[config.mk]
export PLATFORM = asap7
export DESIGN_NAME = dacspi_mc_flat
export DESIGN_NICKNAME = d
export VERILOG_FILES = /design/src/rtl/dacspi_pkg.sv /design/src/rtl/dacspi_mc_if.sv /design/src/rtl/dacspi_mc_tick.sv /design/src/rtl/dacspi_mc.sv /design/src/flat_wrapper.sv
export SDC_FILE = /design/constraint.sdc
export NUM_CORES = 1
export LEC_CHECK = 0
export BUFFER_PORTS_ARGS = -buffer_cell BUFx2_ASAP7_75t_R
export CAP_MARGIN = 20
export CORE_UTILIZATION = 34
export CORNER = BC
export CTS_CLUSTER_DIAMETER = 25
export DETAILED_ROUTE_END_ITERATION = 6
export GPL_ROUTABILITY_DRIVEN = 0
export PLACE_DENSITY = 0.5
export SLEW_MARGIN = 0
export SYNTH_ARGS = -nofsm -noshare
export SYNTH_HDL_FRONTEND = slang
export SYNTH_SLANG_ARGS = --single-unit
[constraint.sdc]
# times in ps, capacitances in fF
create_clock -name clk -period 280 [get_ports clk]
set_input_delay 56 -clock clk [delete_from_list [all_inputs] [get_ports clk]]
set_output_delay 56 -clock clk [all_outputs]
set_load 3 [all_outputs]
[src/rtl/dacspi_pkg.sv]
// Shared types and width helpers for the multi-channel SPI DAC writer.
package dacspi_pkg;

    typedef enum logic [2:0] {
        IDLE  = 3'd0,
        LEAD  = 3'd1,
        SHIFT = 3'd2,
        TRAIL = 3'd3,
        GAP   = 3'd4,
        LDAC  = 3'd5
    } state_t;

    // Width of the channel index; a single DAC still gets a 1-bit index.
    function automatic int ch_w(input int n);
        return (n > 1) ? $clog2(n) : 1;
    endfunction

    function automatic int bit_cnt_w(input int data_w);
        return $clog2(data_w + 1);
    endfunction

endpackage

[src/rtl/dacspi_mc_if.sv]
// Write-side handshake bundle for dacspi_mc: {chan, data} words with valid/ready.
interface dacspi_mc_if #(
    parameter int DATA_W = 16,
    parameter int CH_W   = 1
) ();
    logic [DATA_W-1:0] wr_data;
    logic [CH_W-1:0]   wr_chan;
    logic              wr;
    logic              wr_ready;

    modport master (output wr_data, output wr_chan, output wr, input wr_ready);
    modport slave  (input wr_data, input wr_chan, input wr, output wr_ready);
endinterface

[src/rtl/dacspi_mc_tick.sv]
// Phase timer: strobes on the last clk cycle of every CLK_DIV-cycle phase.
module dacspi_tick #(
    parameter int CLK_DIV = 1
) (
    input  logic clk,
    input  logic rst,
    input  logic restart,
    output logic strobe
);
    localparam int CNT_W = (CLK_DIV > 1) ? $clog2(CLK_DIV) : 1;

    logic [CNT_W-1:0] cnt_reg;

    assign strobe = (cnt_reg == CNT_W'(CLK_DIV - 1));

    always_ff @(posedge clk) begin
        if (rst || restart || strobe) begin
            cnt_reg <= '0;
        end else begin
            cnt_reg <= cnt_reg + 1'b1;
        end
    end
endmodule

[src/rtl/dacspi_mc.sv]
// Multi-channel SPI DAC writer with a one-word holding buffer (CPHA=0).
// Optional DACSPI_MC_LDAC_EN adds an spi_ldac_n strobe after each idle-bound frame.
module dacspi_mc
    import dacspi_pkg::*;
#(
    parameter int DATA_W   = 16,
    parameter int CHANNELS = 2,
    parameter int CLK_DIV  = 1,
    parameter bit CPOL     = 1'b0
) (
    input  logic                clk,
    input  logic                rst,
    dacspi_mc_if.slave          wr_bus,
    output logic                busy,
    output logic                done,
    output logic [CHANNELS-1:0] spi_cs_n,
    output logic                spi_sclk,
    output logic                spi_sdout
`ifdef DACSPI_MC_LDAC_EN
    ,
    output logic                spi_ldac_n
`endif
);
    localparam int CH_W = ch_w(CHANNELS);
    localparam int BC_W = bit_cnt_w(DATA_W);

    state_t              state_reg;
    logic                buf_full_reg;
    logic [CH_W-1:0]     buf_chan_reg;
    logic [DATA_W-1:0]   buf_data_reg;
    logic [DATA_W-1:0]   shift_reg;
    logic [BC_W-1:0]     bit_cnt_reg;
    logic                half_reg;
    logic [CHANNELS-1:0] cs_n_reg;
    logic                sclk_reg;
    logic                done_reg;
    logic [CHANNELS-1:0] cs_sel_n;
    logic                tick;
    logic                accept;
    logic                chan_ok;
    logic                load;
`ifdef DACSPI_MC_LDAC_EN
    logic                ldac_n_reg;
    assign spi_ldac_n = ldac_n_reg;
`endif

    assign wr_bus.wr_ready = !buf_full_reg;
    assign accept  = wr_bus.wr && !buf_full_reg;
    assign chan_ok = (32'(wr_bus.wr_chan) < CHANNELS);
    // The buffered word starts a frame from IDLE, or back-to-back at the end of GAP.
    assign load    = buf_full_reg && ((state_reg == IDLE) || (state_reg == GAP && tick));

    assign busy      = (state_reg != IDLE) || buf_full_reg;
    assign done      = done_reg;
    assign spi_cs_n  = cs_n_reg;
    assign spi_sclk  = sclk_reg;
    assign spi_sdout = shift_reg[DATA_W-1];

    for (genvar gi = 0; gi < CHANNELS; gi++) begin : g_cs
        assign cs_sel_n[gi] = (buf_chan_reg != CH_W'(gi));
    end

    dacspi_tick #(.CLK_DIV(CLK_DIV)) u_tick (
        .clk     (clk),
        .rst     (rst),
        .restart (state_reg == IDLE),
        .strobe  (tick)
    );

    always_ff @(posedge clk) begin
        if (rst) begin
            state_reg    <= IDLE;
            buf_full_reg <= 1'b0;
            buf_chan_reg <= '0;
            buf_data_reg <= '0;
            shift_reg    <= '0;
            bit_cnt_reg  <= '0;
            half_reg     <= 1'b0;
            cs_n_reg     <= '1;
            sclk_reg     <= CPOL;
            done_reg     <= 1'b0;
`ifdef DACSPI_MC_LDAC_EN
            ldac_n_reg   <= 1'b1;
`endif
        end else begin
            done_reg <= 1'b0;

            // Out-of-range channels complete the handshake but never load.
            if (accept && chan_ok) begin
                buf_full_reg <= 1'b1;
                buf_chan_reg <= wr_bus.wr_chan;
                buf_data_reg <= wr_bus.wr_data;
            end else if (load) begin
                buf_full_reg <= 1'b0;
            end

            if (load) begin
                state_reg <= LEAD;
                shift_reg <= buf_data_reg;
                cs_n_reg  <= cs_sel_n;
                sclk_reg  <= CPOL;
            end else begin
                case (state_reg)
                    LEAD: if (tick) begin
                        state_reg   <= SHIFT;
                        half_reg    <= 1'b0;
                        bit_cnt_reg <= '0;
                    end
                    SHIFT: if (tick) begin
                        if (!half_reg) begin
                            half_reg <= 1'b1;
                            sclk_reg <= ~CPOL;
                        end else begin
                            half_reg <= 1'b0;
                            sclk_reg <= CPOL;
                            // The LSB stays on SDOUT through TRAIL, so no shift after it.
                            if (bit_cnt_reg == BC_W'(DATA_W - 1)) begin
                                state_reg <= TRAIL;
                            end else begin
                                bit_cnt_reg <= bit_cnt_reg + 1'b1;
                                shift_reg   <= {shift_reg[DATA_W-2:0], 1'b0};
                            end
                        end
                    end
                    TRAIL: if (tick) begin
                        state_reg <= GAP;
                        cs_n_reg  <= '1;
                        shift_reg <= '0;
                        done_reg  <= 1'b1;
                    end
`ifdef DACSPI_MC_LDAC_EN
                    GAP: if (tick) begin
                        state_reg  <= LDAC;
                        ldac_n_reg <= 1'b0;
                        half_reg   <= 1'b0;
                    end
                    LDAC: if (tick) begin
                        if (!half_reg) begin
                            half_reg <= 1'b1;
                        end else begin
                            ldac_n_reg <= 1'b1;
                            state_reg  <= IDLE;
                        end
                    end
`else
                    GAP: if (tick) begin
                        state_reg <= IDLE;
                    end
`endif
                    default: ;
                endcase
            end
        end
    end
endmodule

[src/flat_wrapper.sv]
// flat-port wrapper written by rule: the top's interface ports become plain ports
module dacspi_mc_flat import dacspi_pkg::*;
#(
    parameter int DATA_W   = 16,
    parameter int CHANNELS = 2,
    parameter int CLK_DIV  = 1,
    parameter bit CPOL     = 1'b0
)
  (clk, rst, busy, done, spi_cs_n, spi_sclk, spi_sdout, wr_bus_wr_data, wr_bus_wr_chan, wr_bus_wr, wr_bus_wr_ready);
  dacspi_mc_if #(.DATA_W(DATA_W)) wr_bus_i ();
  input  logic clk;
  input  logic rst;
  output logic busy;
  output logic done;
  output logic [CHANNELS-1:0] spi_cs_n;
  output logic spi_sclk;
  output logic spi_sdout;
  input wire logic [$bits(wr_bus_i.wr_data)-1:0] wr_bus_wr_data;
  input wire logic [$bits(wr_bus_i.wr_chan)-1:0] wr_bus_wr_chan;
  input wire logic [$bits(wr_bus_i.wr)-1:0] wr_bus_wr;
  output wire logic [$bits(wr_bus_i.wr_ready)-1:0] wr_bus_wr_ready;
  assign wr_bus_i.wr_data = wr_bus_wr_data;
  assign wr_bus_i.wr_chan = wr_bus_wr_chan;
  assign wr_bus_i.wr = wr_bus_wr;
  assign wr_bus_wr_ready = wr_bus_i.wr_ready;
  dacspi_mc #(.DATA_W(DATA_W), .CHANNELS(CHANNELS), .CLK_DIV(CLK_DIV), .CPOL(CPOL)) u_core (.clk(clk), .rst(rst), .wr_bus(wr_bus_i), .busy(busy), .done(done), .spi_cs_n(spi_cs_n), .spi_sclk(spi_sclk), .spi_sdout(spi_sdout));
endmodule
[asap7_excerpts/config.mk]
# Some lines of asap7/config.mk
# A value set with ?= is a default, which the design's own settings replace.
export DONT_USE_CELLS          = *x1p*_ASAP7* *xp*_ASAP7*
export DONT_USE_CELLS          += SDF* ICG*
export IO_PLACER_H             ?= M4
export IO_PLACER_V             ?= M5
export PLACE_DENSITY ?= 0.60
export MIN_ROUTING_LAYER       ?= M2
export MIN_CLK_ROUTING_LAYER   ?= M4
export MAX_ROUTING_LAYER       ?= M7
[asap7_excerpts/tech.lef]
# Some lines of asap7/lef/asap7_tech_1x_201209.lef
LAYER M1
  TYPE ROUTING ;
  DIRECTION VERTICAL ;
  PITCH 0.036 ;
  WIDTH 0.018 ;
END M1
LAYER M2
  TYPE ROUTING ;
  DIRECTION HORIZONTAL ;
  WIDTH 0.018 ;
  PITCH 0.045 0.036 ;
END M2
LAYER M3
  TYPE ROUTING ;
  DIRECTION VERTICAL ;
  PITCH 0.036 ;
  WIDTH 0.018 ;
END M3
LAYER M4
  TYPE ROUTING ;
  DIRECTION HORIZONTAL ;
  PITCH 0.048 ;
  WIDTH 0.024 ;
END M4
LAYER M5
  TYPE ROUTING ;
  DIRECTION VERTICAL ;
  PITCH 0.048 ;
  WIDTH 0.024 ;
END M5
LAYER M6
  TYPE ROUTING ;
  DIRECTION HORIZONTAL ;
  PITCH 0.064 ;
  WIDTH 0.032 ;
END M6
LAYER M7
  TYPE ROUTING ;
  DIRECTION VERTICAL ;
  PITCH 0.064 ;
  WIDTH 0.032 ;
  TYPE ROUTING ;
  DIRECTION VERTICAL ;
END M7
# Some lines of asap7/lef/asap7sc7p5t_28_R_1x_220121a.lef
SITE asap7sc7p5t
  CLASS CORE ;
  SIZE 0.054 BY 0.270 ;
END asap7sc7p5t
[asap7_excerpts/setRC.tcl]
# Some lines of asap7/setRC.tcl
# Resistance in kohm and capacitance in fF, per um of wire. Final timing uses extracted values instead.
set_layer_rc -layer M2 -resistance 4.62311E-02 -capacitance 1.84542E-01
set_layer_rc -layer M3 -resistance 3.63251E-02 -capacitance 1.53955E-01
set_layer_rc -layer M4 -resistance 2.03083E-02 -capacitance 1.89434E-01
set_layer_rc -layer M5 -resistance 1.93005E-02 -capacitance 1.71593E-01
set_layer_rc -layer M6 -resistance 1.18619E-02 -capacitance 1.76146E-01
set_layer_rc -layer M7 -resistance 1.25311E-02 -capacitance 1.47030E-01
set_wire_rc -signal -resistance 3.23151E-02 -capacitance 1.73323E-01
set_wire_rc -clock -resistance 5.13971E-02 -capacitance 1.44549E-01
[asap7_excerpts/cells.lib]
/* Excerpt of the cell library that the flow read, with its values unchanged. Cells: for some kinds
   of gate, the type with the most instances after synthesis of run 1. Some cells of the worst setup
   path after synthesis of run 1 are included. Delay tables are given for some arcs of that path.
   Further tables are examples, with their first few index points only. Units and nominal
   conditions, the same in each file, are given once. Other cells, attributes and tables are
   omitted. */
/* asap7/lib/NLDM/asap7sc7p5t_INVBUF_RVT_FF_nldm_220122.lib.gz */
library (asap7sc7p5t_INVBUF_RVT_FF_nldm_211120) {
  delay_model : table_lookup;
  capacitive_load_unit (1,ff);
  leakage_power_unit : "1pW";
  time_unit : "1ps";
  voltage_unit : "1V";
  nom_temperature : 0;
  nom_voltage : 0.77;
  operating_conditions (PVT_0P77V_0C) {
    process : 1;
    temperature : 0;
    voltage : 0.77;
  }
  lu_table_template (delay_template_7x7_x1) {
    variable_1 : input_net_transition;
    variable_2 : total_output_net_capacitance;
  }
  cell (BUFx2_ASAP7_75t_R) {
    area : 0.0729;
    leakage_power () {
      value : 86.9786;
    }
    pin (Y) {
      direction : output;
      function : "A";
      max_capacitance : 92.16;
    }
    pin (A) {
      direction : input;
      capacitance : 0.577042;
    }
  }
  cell (BUFx6f_ASAP7_75t_R) {
    area : 0.1458;
    pin (Y) {
      direction : output;
      function : "A";
      max_capacitance : 184.32;
      timing () {
        related_pin : "A";
        timing_sense : positive_unate;
        timing_type : combinational;
        cell_fall (delay_template_7x7_x1) {
          index_1 ("5, 10, 20, 40, 80, 160, 320");
          index_2 ("2.88, 5.76, 11.52, 23.04, 46.08, 92.16, 184.32");
          values ( \
            "11.6621, 13.293, 16.0337, 20.8956, 30.1405, 48.369, 84.7359", \
            "13.3651, 14.9841, 17.745, 22.5971, 31.841, 50.0699, 86.4332", \
            "16.4406, 18.0847, 20.795, 25.6444, 34.9128, 53.1437, 89.5148", \
            "20.8547, 22.59, 25.426, 30.38, 39.6808, 57.9089, 94.2168", \
            "27.0463, 28.9333, 31.9833, 37.1106, 46.4456, 64.7215, 101.006", \
            "35.7222, 37.8226, 41.1084, 46.4533, 55.8543, 74.0139, 110.301", \
            "48.2373, 50.5824, 54.2681, 60.1279, 69.7688, 87.9994, 124.265" \
          );
        }
      }
    }
    pin (A) {
      direction : input;
      capacitance : 1.33316;
    }
  }
}
/* asap7/lib/NLDM/asap7sc7p5t_SIMPLE_RVT_FF_nldm_211120.lib.gz */
library (asap7sc7p5t_SIMPLE_RVT_FF_nldm_250407) {
  lu_table_template (delay_template_7x7) {
    variable_1 : input_net_transition;
    variable_2 : total_output_net_capacitance;
  }
  cell (NAND2x1_ASAP7_75t_R) {
    area : 0.08748;
    cell_leakage_power : 73.0228;
    leakage_power () {
      value : 73.0228;
    }
    pin (Y) {
      direction : output;
      function : "(!A) + (!B)";
      max_capacitance : 46.08;
    }
    pin (A) {
      direction : input;
      capacitance : 1.07898;
    }
    pin (B) {
      direction : input;
      capacitance : 1.08055;
    }
  }
  cell (OR4x1_ASAP7_75t_R) {
    area : 0.10206;
    pin (Y) {
      direction : output;
      function : "(A) + (B) + (C) + (D)";
      max_capacitance : 46.08;
      timing () {
        related_pin : "B";
        timing_sense : positive_unate;
        timing_type : combinational;
        cell_fall (delay_template_7x7) {
          index_1 ("5, 10, 20, 40, 80, 160, 320");
          index_2 ("0.72, 1.44, 2.88, 5.76, 11.52, 23.04, 46.08");
          values ( \
            "23.7375, 26.6206, 31.3224, 39.2383, 53.3601, 80.29, 133.599", \
            "24.6858, 27.5613, 32.2623, 40.1823, 54.3012, 81.2437, 134.549", \
            "26.8262, 29.6945, 34.3977, 42.3257, 56.4516, 83.3903, 136.705", \
            "30.6761, 33.656, 38.4304, 46.4657, 60.6175, 87.5741, 140.866", \
            "36.7553, 39.7957, 44.6894, 52.8877, 67.3359, 94.4555, 147.783", \
            "47.0093, 50.2154, 55.2873, 63.6032, 78.1147, 105.36, 159.013", \
            "63.9752, 67.4709, 72.9623, 81.5975, 96.3486, 123.581, 177.147" \
          );
        }
      }
    }
    pin (A) {
      direction : input;
      capacitance : 0.65693;
    }
    pin (B) {
      direction : input;
      capacitance : 0.613645;
    }
    pin (C) {
      direction : input;
      capacitance : 0.612334;
    }
    pin (D) {
      direction : input;
      capacitance : 0.630443;
    }
  }
}
/* asap7/lib/NLDM/asap7sc7p5t_SEQ_RVT_FF_nldm_220123.lib */
library (asap7sc7p5t_SEQ_RVT_FF_nldm_220123) {
  power_lut_template (passive_power_template_7x1) {
    variable_1 : input_transition_time;
  }
  cell (DFFHQNx1_ASAP7_75t_R) {
    area : 0.2916;
    leakage_power () {
      value : 150.698;
    }
    pin (QN) {
      direction : output;
      function : "IQN";
      max_capacitance : 46.08;
    }
    pin (CLK) {
      direction : input;
      capacitance : 0.52201;
      internal_power () {
        when : "(!D * !QN)";
        fall_power (passive_power_template_7x1) {
          index_1 ("5, 10");
          values ( \
            "0.729938, 0.724046" \
          );
        }
      }
    }
    pin (D) {
      direction : input;
      capacitance : 0.62135;
    }
    ff (IQN,IQNN) {
      clocked_on : "CLK";
      next_state : "!D";
    }
  }
}
Cells and area after synthesis of run 1, for the excerpt's cell types
Instances and area: DFFHQNx1 (count 48, area 13.997 um^2); NAND2x1 (count 41, area 3.587 um^2); BUFx2 (count 23, area 1.677 um^2); OR4x1 (count 22, area 2.245 um^2); BUFx6f (count 2, area 0.292 um^2); types not in the excerpt (26) (count 147, area 16.548 um^2); total (count 283, area 38.345 um^2).

Cell delays on the worst setup path before layout of run 1
OpenSTA, ideal clock, no wires.

Path kind: register to register. Clock arrival at the launching flip-flop: 0.0 ps.

Arc by arc: DFFHQNx1 (arc CLK->QN, transitions rise->fall, slew at the input 0.0 ps, fanout 1, output load 1.33 fF, arc delay 33.7 ps); BUFx6f (arc A->Y, transitions fall->fall, slew at the input 16.7 ps, fanout 7, output load 6.03 fF, arc delay 17.2 ps); OR4x1 (arc B->Y, transitions fall->fall, slew at the input 8.8 ps, fanout 3, output load 2.71 fF, arc delay 31.5 ps); OR5x1 (arc E->Y, transitions fall->fall, slew at the input 20.2 ps, fanout 3, output load 2.92 fF, arc delay 42.2 ps); AOI21x1 (arc A1->Y, transitions fall->rise, slew at the input 22.9 ps, fanout 7, output load 6.63 fF, arc delay 26.5 ps); BUFx6f (arc A->Y, transitions rise->rise, slew at the input 43.3 ps, fanout 10, output load 9.62 fF, arc delay 22.9 ps); OA221x2 (arc A1->Y, transitions rise->rise, slew at the input 14.0 ps, fanout 1, output load 0.62 fF, arc delay 16.3 ps).

Arrival: 190.4 ps. Data required time: 264.9 ps. Path slack: 74.6 ps.

==> metrics.md, run 1 <==
| Metric | Value |
|---|---|
| DRC | `0` |
| Power per cell area | `14,700 mW/mm²` |
| # Post-CTS Setup Buffers | `0` |
| Final setup fails | `0` |
| Pre-CTS WS | `52.0 ps` |
| CP arrival | `187 ps` |
| Post-synth cell types | `31` |
| Rel. slew slack | `72.7%` |
| Ant diodes | `0` |
| RSZ-0062 raised after global routing | `false` |
| Fin util | `37.7%` |
| Clock Latency Late Sink | `44 ps` |
| Syn avg cell area | `0.135 µm²` |
| Post-synthesis register bit count | `48` |
| Die Ht | `12.6 µm` |
| Post-cts sizing count | `0` |
| Top cells by count, synth | `48 x DFFHQNx1, 41 x NAND2x1, 23 x BUFx2` |
| Vias | `2,608` |
| Highest metal used | `M5` |
| FP Rows | `39` |
| Leading post-synthesis cells by cell area | `DFFHQNx1 37%, NAND2x1 9.4%, OA221x2 9.1%` |
| Worst setup margin | `36.8 ps` |
| CTS Sinks | `48` |
| Fin crit share | `86.9%` |
| Mapped Nets | `303` |
| Fin cells | `377` |
| Starting Density | `34.4%` |
| Clock power share | `28.4%` |
| CTS tree | `done` |
| Area growth from synthesis to layout | `9.54%` |
| Vias in the first global route | `2,452` |
| Worst setup path category | `flop to output port` |
| CP endpoint kind | `output port` |
| TNS Setup | `0 ps` |
| # IOs | `27` |
| Synth Cell Area | `38.3 µm²` |
| Slew @ Worst Pin | `87.2 ps` |
| Hold Path Depth | `2` |
| Net Switching | `186 µW` |
| Area leader, netlist | `DFFHQNx1` |
| Yosys top cell area share | `36.5%` |
| Most instantiated library cell after synthesis | `DFFHQNx1` |
| Seq/Total Area, Yosys | `36.5%` |
| CTS Hold Bufs | `0` |
| CP required | `224 ps` |
| Max cap viols | `0` |
| First-pass GRT wire length | `1210 µm` |
| DR WL M3 | `384 µm` |
| GRT Util Overall | `5.80%` |
| Via density | `6.92` |
| Grt total ovfl | `0` |
| Outcome | `finished, final reports clean` |
| Pint | `429 µW` |
| Die area | `159 µm²` |
| WL per Instance | `2.00 µm` |
| Flop pwr share | `49.0%` |
| M2 WL | `317 µm` |
| Final Max Tran Viols | `0` |
| Worst reg2reg path depth | `5` |
| Final net count | `318` |
| Core area | `111 µm²` |
| Worst Hold Class | `input port to flop` |
| Chip Width | `12.6 µm` |
| Synth warnings | `1` |
| Max Clk Rate | `4110 MHz` |
| ANT nets after route | `0` |
| CTS Root Cell | `BUFx2` |
| Clock Skew | `4.45 ps` |
| Final instance area | `42.0 µm²` |
| Minimum clock period after layout | `243 ps` |
| Hpwl dp | `521 µm` |
| M4 WL | `38 µm` |
| DRT Pass-1 Iters | `3` |
| Combinational share of power | `22.6%` |
| Inst Count DP | `369` |
| Switching share of power | `30.3%` |
| Worst Path Max Fanout | `12` |
| DRT iter0 DRCs | `43` |
| CTS clk-pin slew, worst paths | `36 ps` |
| Post-Route WL | `755 µm` |
| Worst VDD drop | `3630 µV` |
| Largest net degree at the start of global routing | `35` |
| Share of cells above drive strength 1 | `33.1%` |
| Primary FF master, synth | `DFFHQNx1` |
| CTS HTree Levels | `2` |
| Placement Cell Area | `41.0 µm²` |
| Final hold vios | `0` |
| Port bufs | `26` |
| Asr flop ratio synth | `0%` |
| Cts bufs inserted | `5` |
| Leakage power | `0.0246 µW` |
| Critical Path Start Type | `flop` |
| Maximum buffer depth of the clock tree | `2` |
| Post-Synthesis Cells | `283` |
-- final timing paths --
| path | startpoint | slack, ps | endpoint |
|---|---|---|---|
| min | wr_bus_wr | 26 | u_core.buf_full_reg |
| min reg2reg | u_core.bit_cnt_reg[4] | 38 | u_core.bit_cnt_reg[4] |
| max reg2reg | u_core.state_reg[0] | 49 | u_core.shift_reg[0] |
| max | u_core.state_reg[0] | 37 | busy |
-- layer usage --
metal,vias to the layer above,track usage [%]
M6,0,0
M2,1439,13.1
M5,0,1.38
M4,20,1.55
M7,-,0
M3,97,12.1
M1,1052,-
-- layout by cell type, fill, tap and decap left out, types with 10 or more instances in the layout --
cell type | netlist | layout
DFFHQNx1 | 48 | 48
NAND2x1 | 41 | 41
BUFx2 | 23 | 31
OR4x1 | 22 | 22
OA211x2 | 21 | 21
AO21x1 | 19 | 19
INVx1 | 17 | 17
OAI21x1 | 15 | 15
OA221x2 | 15 | 15
BUFx3 | 2 | 10
-- critical path, cell delays in order, from the launching register on --
cell	delay, ps
DFFHQNx1	72
AND2x2	27
AND3x1	21
INVx1	6
BUFx2	17
-- kinds of logic (layout without fill, tap and decap cells) --
logic type | count (synthesis) | after routing | share of synthesized area [%]
other cells | 1 | 1 | 0.114
simple gates | 101 | 101 | 24.9
flops | 48 | 48 | 36.5
buf+inv | 46 | 62 | 8.52
compound gates | 87 | 87 | 30.0
-- layout make-up --
cell class,instances,area (µm²)
clock buffers,6,0.802
clock inverters,2,0.190
fillers,532,69.4
inverters,17,0.744
multi-input cells,188,21.0
flip-flops and latches,48,14.0
well taps,78,2.27
tie cells,1,0.0437
repair buffers,37,2.92
-- power by group through the flow --
stage	logic, µW	registers, µW	clock network (µW)
floorplan	125	308	0
global placement	139	311	0
detailed placement	139	311	0
CTS	140	302	178
global route	146	303	184
finish	139	302	175
-- through the flow --
stage          power (µW)  hold slack (ps)
2_1_floorplan         433             35.5
3_3_place_gp          451             36.7
3_5_place_dp          451             36.7
4_1_cts               619             25.0
5_1_grt               632             23.6
6_report              615             26.3
No activity file was read; power rests on OpenSTA's default activity.
==> run 2, diff against run 1 <==
--- a/config.mk
+++ b/config.mk
@@ -12,7 +12,9 @@
 export CTS_CLUSTER_DIAMETER = 25
 export DETAILED_ROUTE_END_ITERATION = 6
 export GPL_ROUTABILITY_DRIVEN = 0
-export PLACE_DENSITY = 0.5
+export HOLD_SLACK_MARGIN = 15.0
+export MAX_ROUTING_LAYER = M5
+export PLACE_DENSITY = 0.51
 export SLEW_MARGIN = 0
 export SYNTH_ARGS = -nofsm -noshare
 export SYNTH_HDL_FRONTEND = slang
==> constraint.sdc (replaced) <==
# times in ps, capacitances in fF
create_clock -name clk -period 215 [get_ports clk]
set_input_delay 43 -clock clk [delete_from_list [all_inputs] [get_ports clk]]
set_output_delay 43 -clock clk [all_outputs]
set_load 3 [all_outputs]
==> metrics.md, run 2 (synthesis gave the netlist of run 1 again) <==
| Metric | Value |
|---|---|
| Chip Width | `12.6 µm (unchanged)` |
| CTS Sinks | `48 (unchanged)` |
| Critical Path Start Type | `flop` |
| Worst Path Max Fanout | `7 (-5)` |
| Die Ht | `12.6 µm (unchanged)` |
| Number of fill cells in the layout | `535 (+0.56%)` |
| Worst reg2reg path depth | `6 (+1)` |
| ANT nets after route | `0 (unchanged)` |
| Reg2reg end | `u_core.spi_sclk` |
| Starting Density | `34.4% (unchanged)` |
| Commonest cells after routing, fill and taps aside | `50 x BUFx2, 46 x DFFHQNx1, 41 x NAND2x1` |
| Core area | `111 µm² (unchanged)` |
| Worst setup path category | `flop to output port` |
| Vias in the first global route | `2,570 (+4.8%)` |
| R2r startpoint | `u_core.state_reg[2]` |
| Area growth from synthesis to layout | `15.1%` |
| Slowest-stage cell, CP | `DFFHQNx2` |
| Maximum buffer depth of the clock tree | `2 (unchanged)` |
| # Post-CTS Setup Buffers | `0 (unchanged)` |
| Commonest non-fill, non-tap cell in the layout | `BUFx2` |
| Net Switching | `249 µW (+34%)` |
| Port bufs | `26 (unchanged)` |
| CTS HTree Levels | `2 (unchanged)` |
| Final net count | `347 (+9.1%)` |
| Crit path largest cell delay | `58 ps (-14 ps)` |
| Hpwl dp | `539 µm (+3.6%)` |
| Slew @ Worst Pin | `84.7 ps (-2.52 ps)` |
| Final setup fails | `0 (unchanged)` |
| RSZ-0062 raised after global routing | `false` |
| Vias | `2,759 (+5.8%)` |
| Via density | `6.80 (-1.8%)` |
| Clock Skew | `4.47 ps (+0.0227 ps)` |
| CTS clk-pin slew, worst paths | `37 ps (about the same)` |
| Worst VDD drop | `5080 µV (+40%)` |
| FP Rows | `39 (unchanged)` |
| Flop pwr share | `51.7% (+2.7 points)` |
| Largest net degree at the start of global routing | `35 (unchanged)` |
| Final instance area | `44.1 µm² (+5.0%)` |
| Bufs and invs on worst path | `2 (unchanged)` |
| GRT Util Overall | `7.89% (+2.1 points)` |
| Hold worst-path end | `u_core.state_reg[1]` |
| Hold Path Origin | `rst` |
| Cell chain of the critical path | `AND2x2 > AND3x1 > INVx1 > BUFx2` |
| Outcome | `finished, final reports clean` |
| CP arrival | `164 ps (-23 ps)` |
| Top Family by Delay on Critical Path | `flip-flops` |
| Leakage power | `0.0266 µW (+8.1%)` |
| Post-Route WL | `787 µm (+4.2%)` |
| TNS Setup | `0 ps (unchanged)` |
| Cts bufs inserted | `5 (unchanged)` |
| Minimum clock period after layout | `207 ps` |
| Clock power share | `22.7% (-5.7 points)` |
| Inst Count DP | `379 (+2.7%)` |
| CTS Root Cell | `BUFx2` |
| CP endpoint kind | `output port` |
| Pint | `511 µW (+19%)` |
| Final Max Tran Viols | `0 (unchanged)` |
| Rel. slew slack | `73.5% (+0.79 points)` |
| Combinational share of power | `25.6% (+3.0 points)` |
| Ant diodes | `0 (unchanged)` |
| CTS tree | `done` |
| Clock Latency Late Sink | `45 ps (about the same)` |
| DRT iter0 DRCs | `44 (+2.3%)` |
| Fin crit share | `96.5%` |
| Grt total ovfl | `0 (unchanged)` |
| DRC | `0 (unchanged)` |
| Power per cell area | `17,200 mW/mm² (+18%)` |
| Max cap viols | `0 (unchanged)` |
| Final hold vios | `0 (unchanged)` |
| Die area | `159 µm² (unchanged)` |
| First-pass GRT wire length | `1250 µm (+3.9%)` |
| Worst Hold Class | `input port to flop` |
| Hold Path Depth | `3 (+1)` |
| Switching share of power | `32.7% (+2.5 points)` |
| Max Clk Rate | `4820 MHz` |
| # IOs | `27 (unchanged)` |
| Fin util | `39.6% (+1.9 points)` |
| CP required | `172 ps (-52 ps)` |
| WL per Instance | `1.94 µm (-3.2%)` |
| Placement Cell Area | `42.1 µm² (+2.6%)` |
| Share of cells above drive strength 1 | `39.6% (+6.5 points)` |
| Fin cells | `406 (+7.7%)` |
| Reg2reg setup slack | `25 ps (-24 ps)` |
| DRT Pass-1 Iters | `2 (-1)` |
## run 2: timing repair
item | CTS | global route
gates resized for setup | 0 | 2
hold buffers | 14 | 5
endpoints found under the setup margin | 0 | 1
endpoints found under the hold margin | 14 | 5
## run 2: worst register-to-register path, stage delays in order, from the launching register on
cell      delay (ps)
DFFHQNx1          54
BUFx6f            23
NOR2x1            14
OR3x1             17
BUFx3             30
AND2x2            25
AND3x1            18
## run 2: routing by layer
| metal | GRT usage [%] | vias to the layer above | wire, µm |
|---|---|---|---|
| M3 | 12.4 | 100 | 398 |
| M6 | - | 0 | 0 |
| M7 | - | - | 0 |
| M5 | 1.35 | 0 | 15 |
| M2 | 13.9 | 1525 | 338 |
| M1 | - | 1110 | - |
| M4 | 1.70 | 24 | 35 |
## run 2: worst max-delay path by stage
stage,start,endpoint,slack [ps],cells past startpoint
after global placement,u_core.state_reg[2],u_core.spi_sclk,28,6
after global routing,u_core.buf_full_reg,busy,1,4
after CTS,u_core.state_reg[0],busy,2,4
after floorplan,u_core.bit_cnt_reg[1],u_core.shift_reg[5],10,6
final,u_core.state_reg[1],busy,8,4
after detailed placement,u_core.state_reg[0],u_core.shift_reg[11],27,6
## run 2: power groups by stage
stage | Sequential [µW] | Combinational (µW) | Clock (µW)
6_report | 393 | 195 | 172
5_1_grt | 395 | 204 | 184
4_1_cts | 393 | 194 | 176
3_5_place_dp | 405 | 188 | 0
3_3_place_gp | 405 | 187 | 0
2_1_floorplan | 401 | 162 | 0
## run 2: layout make-up
class	instances	area [µm²]	share of cell area, %
Clock buffer	5	0.365	0.826
Sequential cell	48	14.0	31.8
Clock inverter	3	0.277	0.628
Multi-Input combinational cell	188	21.0	47.7
Inverter	17	0.744	1.69
Tap cell	78	2.27	5.16
Timing Repair Buffer	66	5.35	12.1
Tie cell	1	0.0437	0.0991
## run 2: through the flow
step,setup slack (ps),hold WS (ps),power (µW)
final,7.54,19.7,760
after global routing,1.17,19.9,783
after CTS,2.31,15.1,762
after detailed placement,27.4,36.6,593
after global placement,27.5,36.2,592
after floorplan,9.57,35.5,564
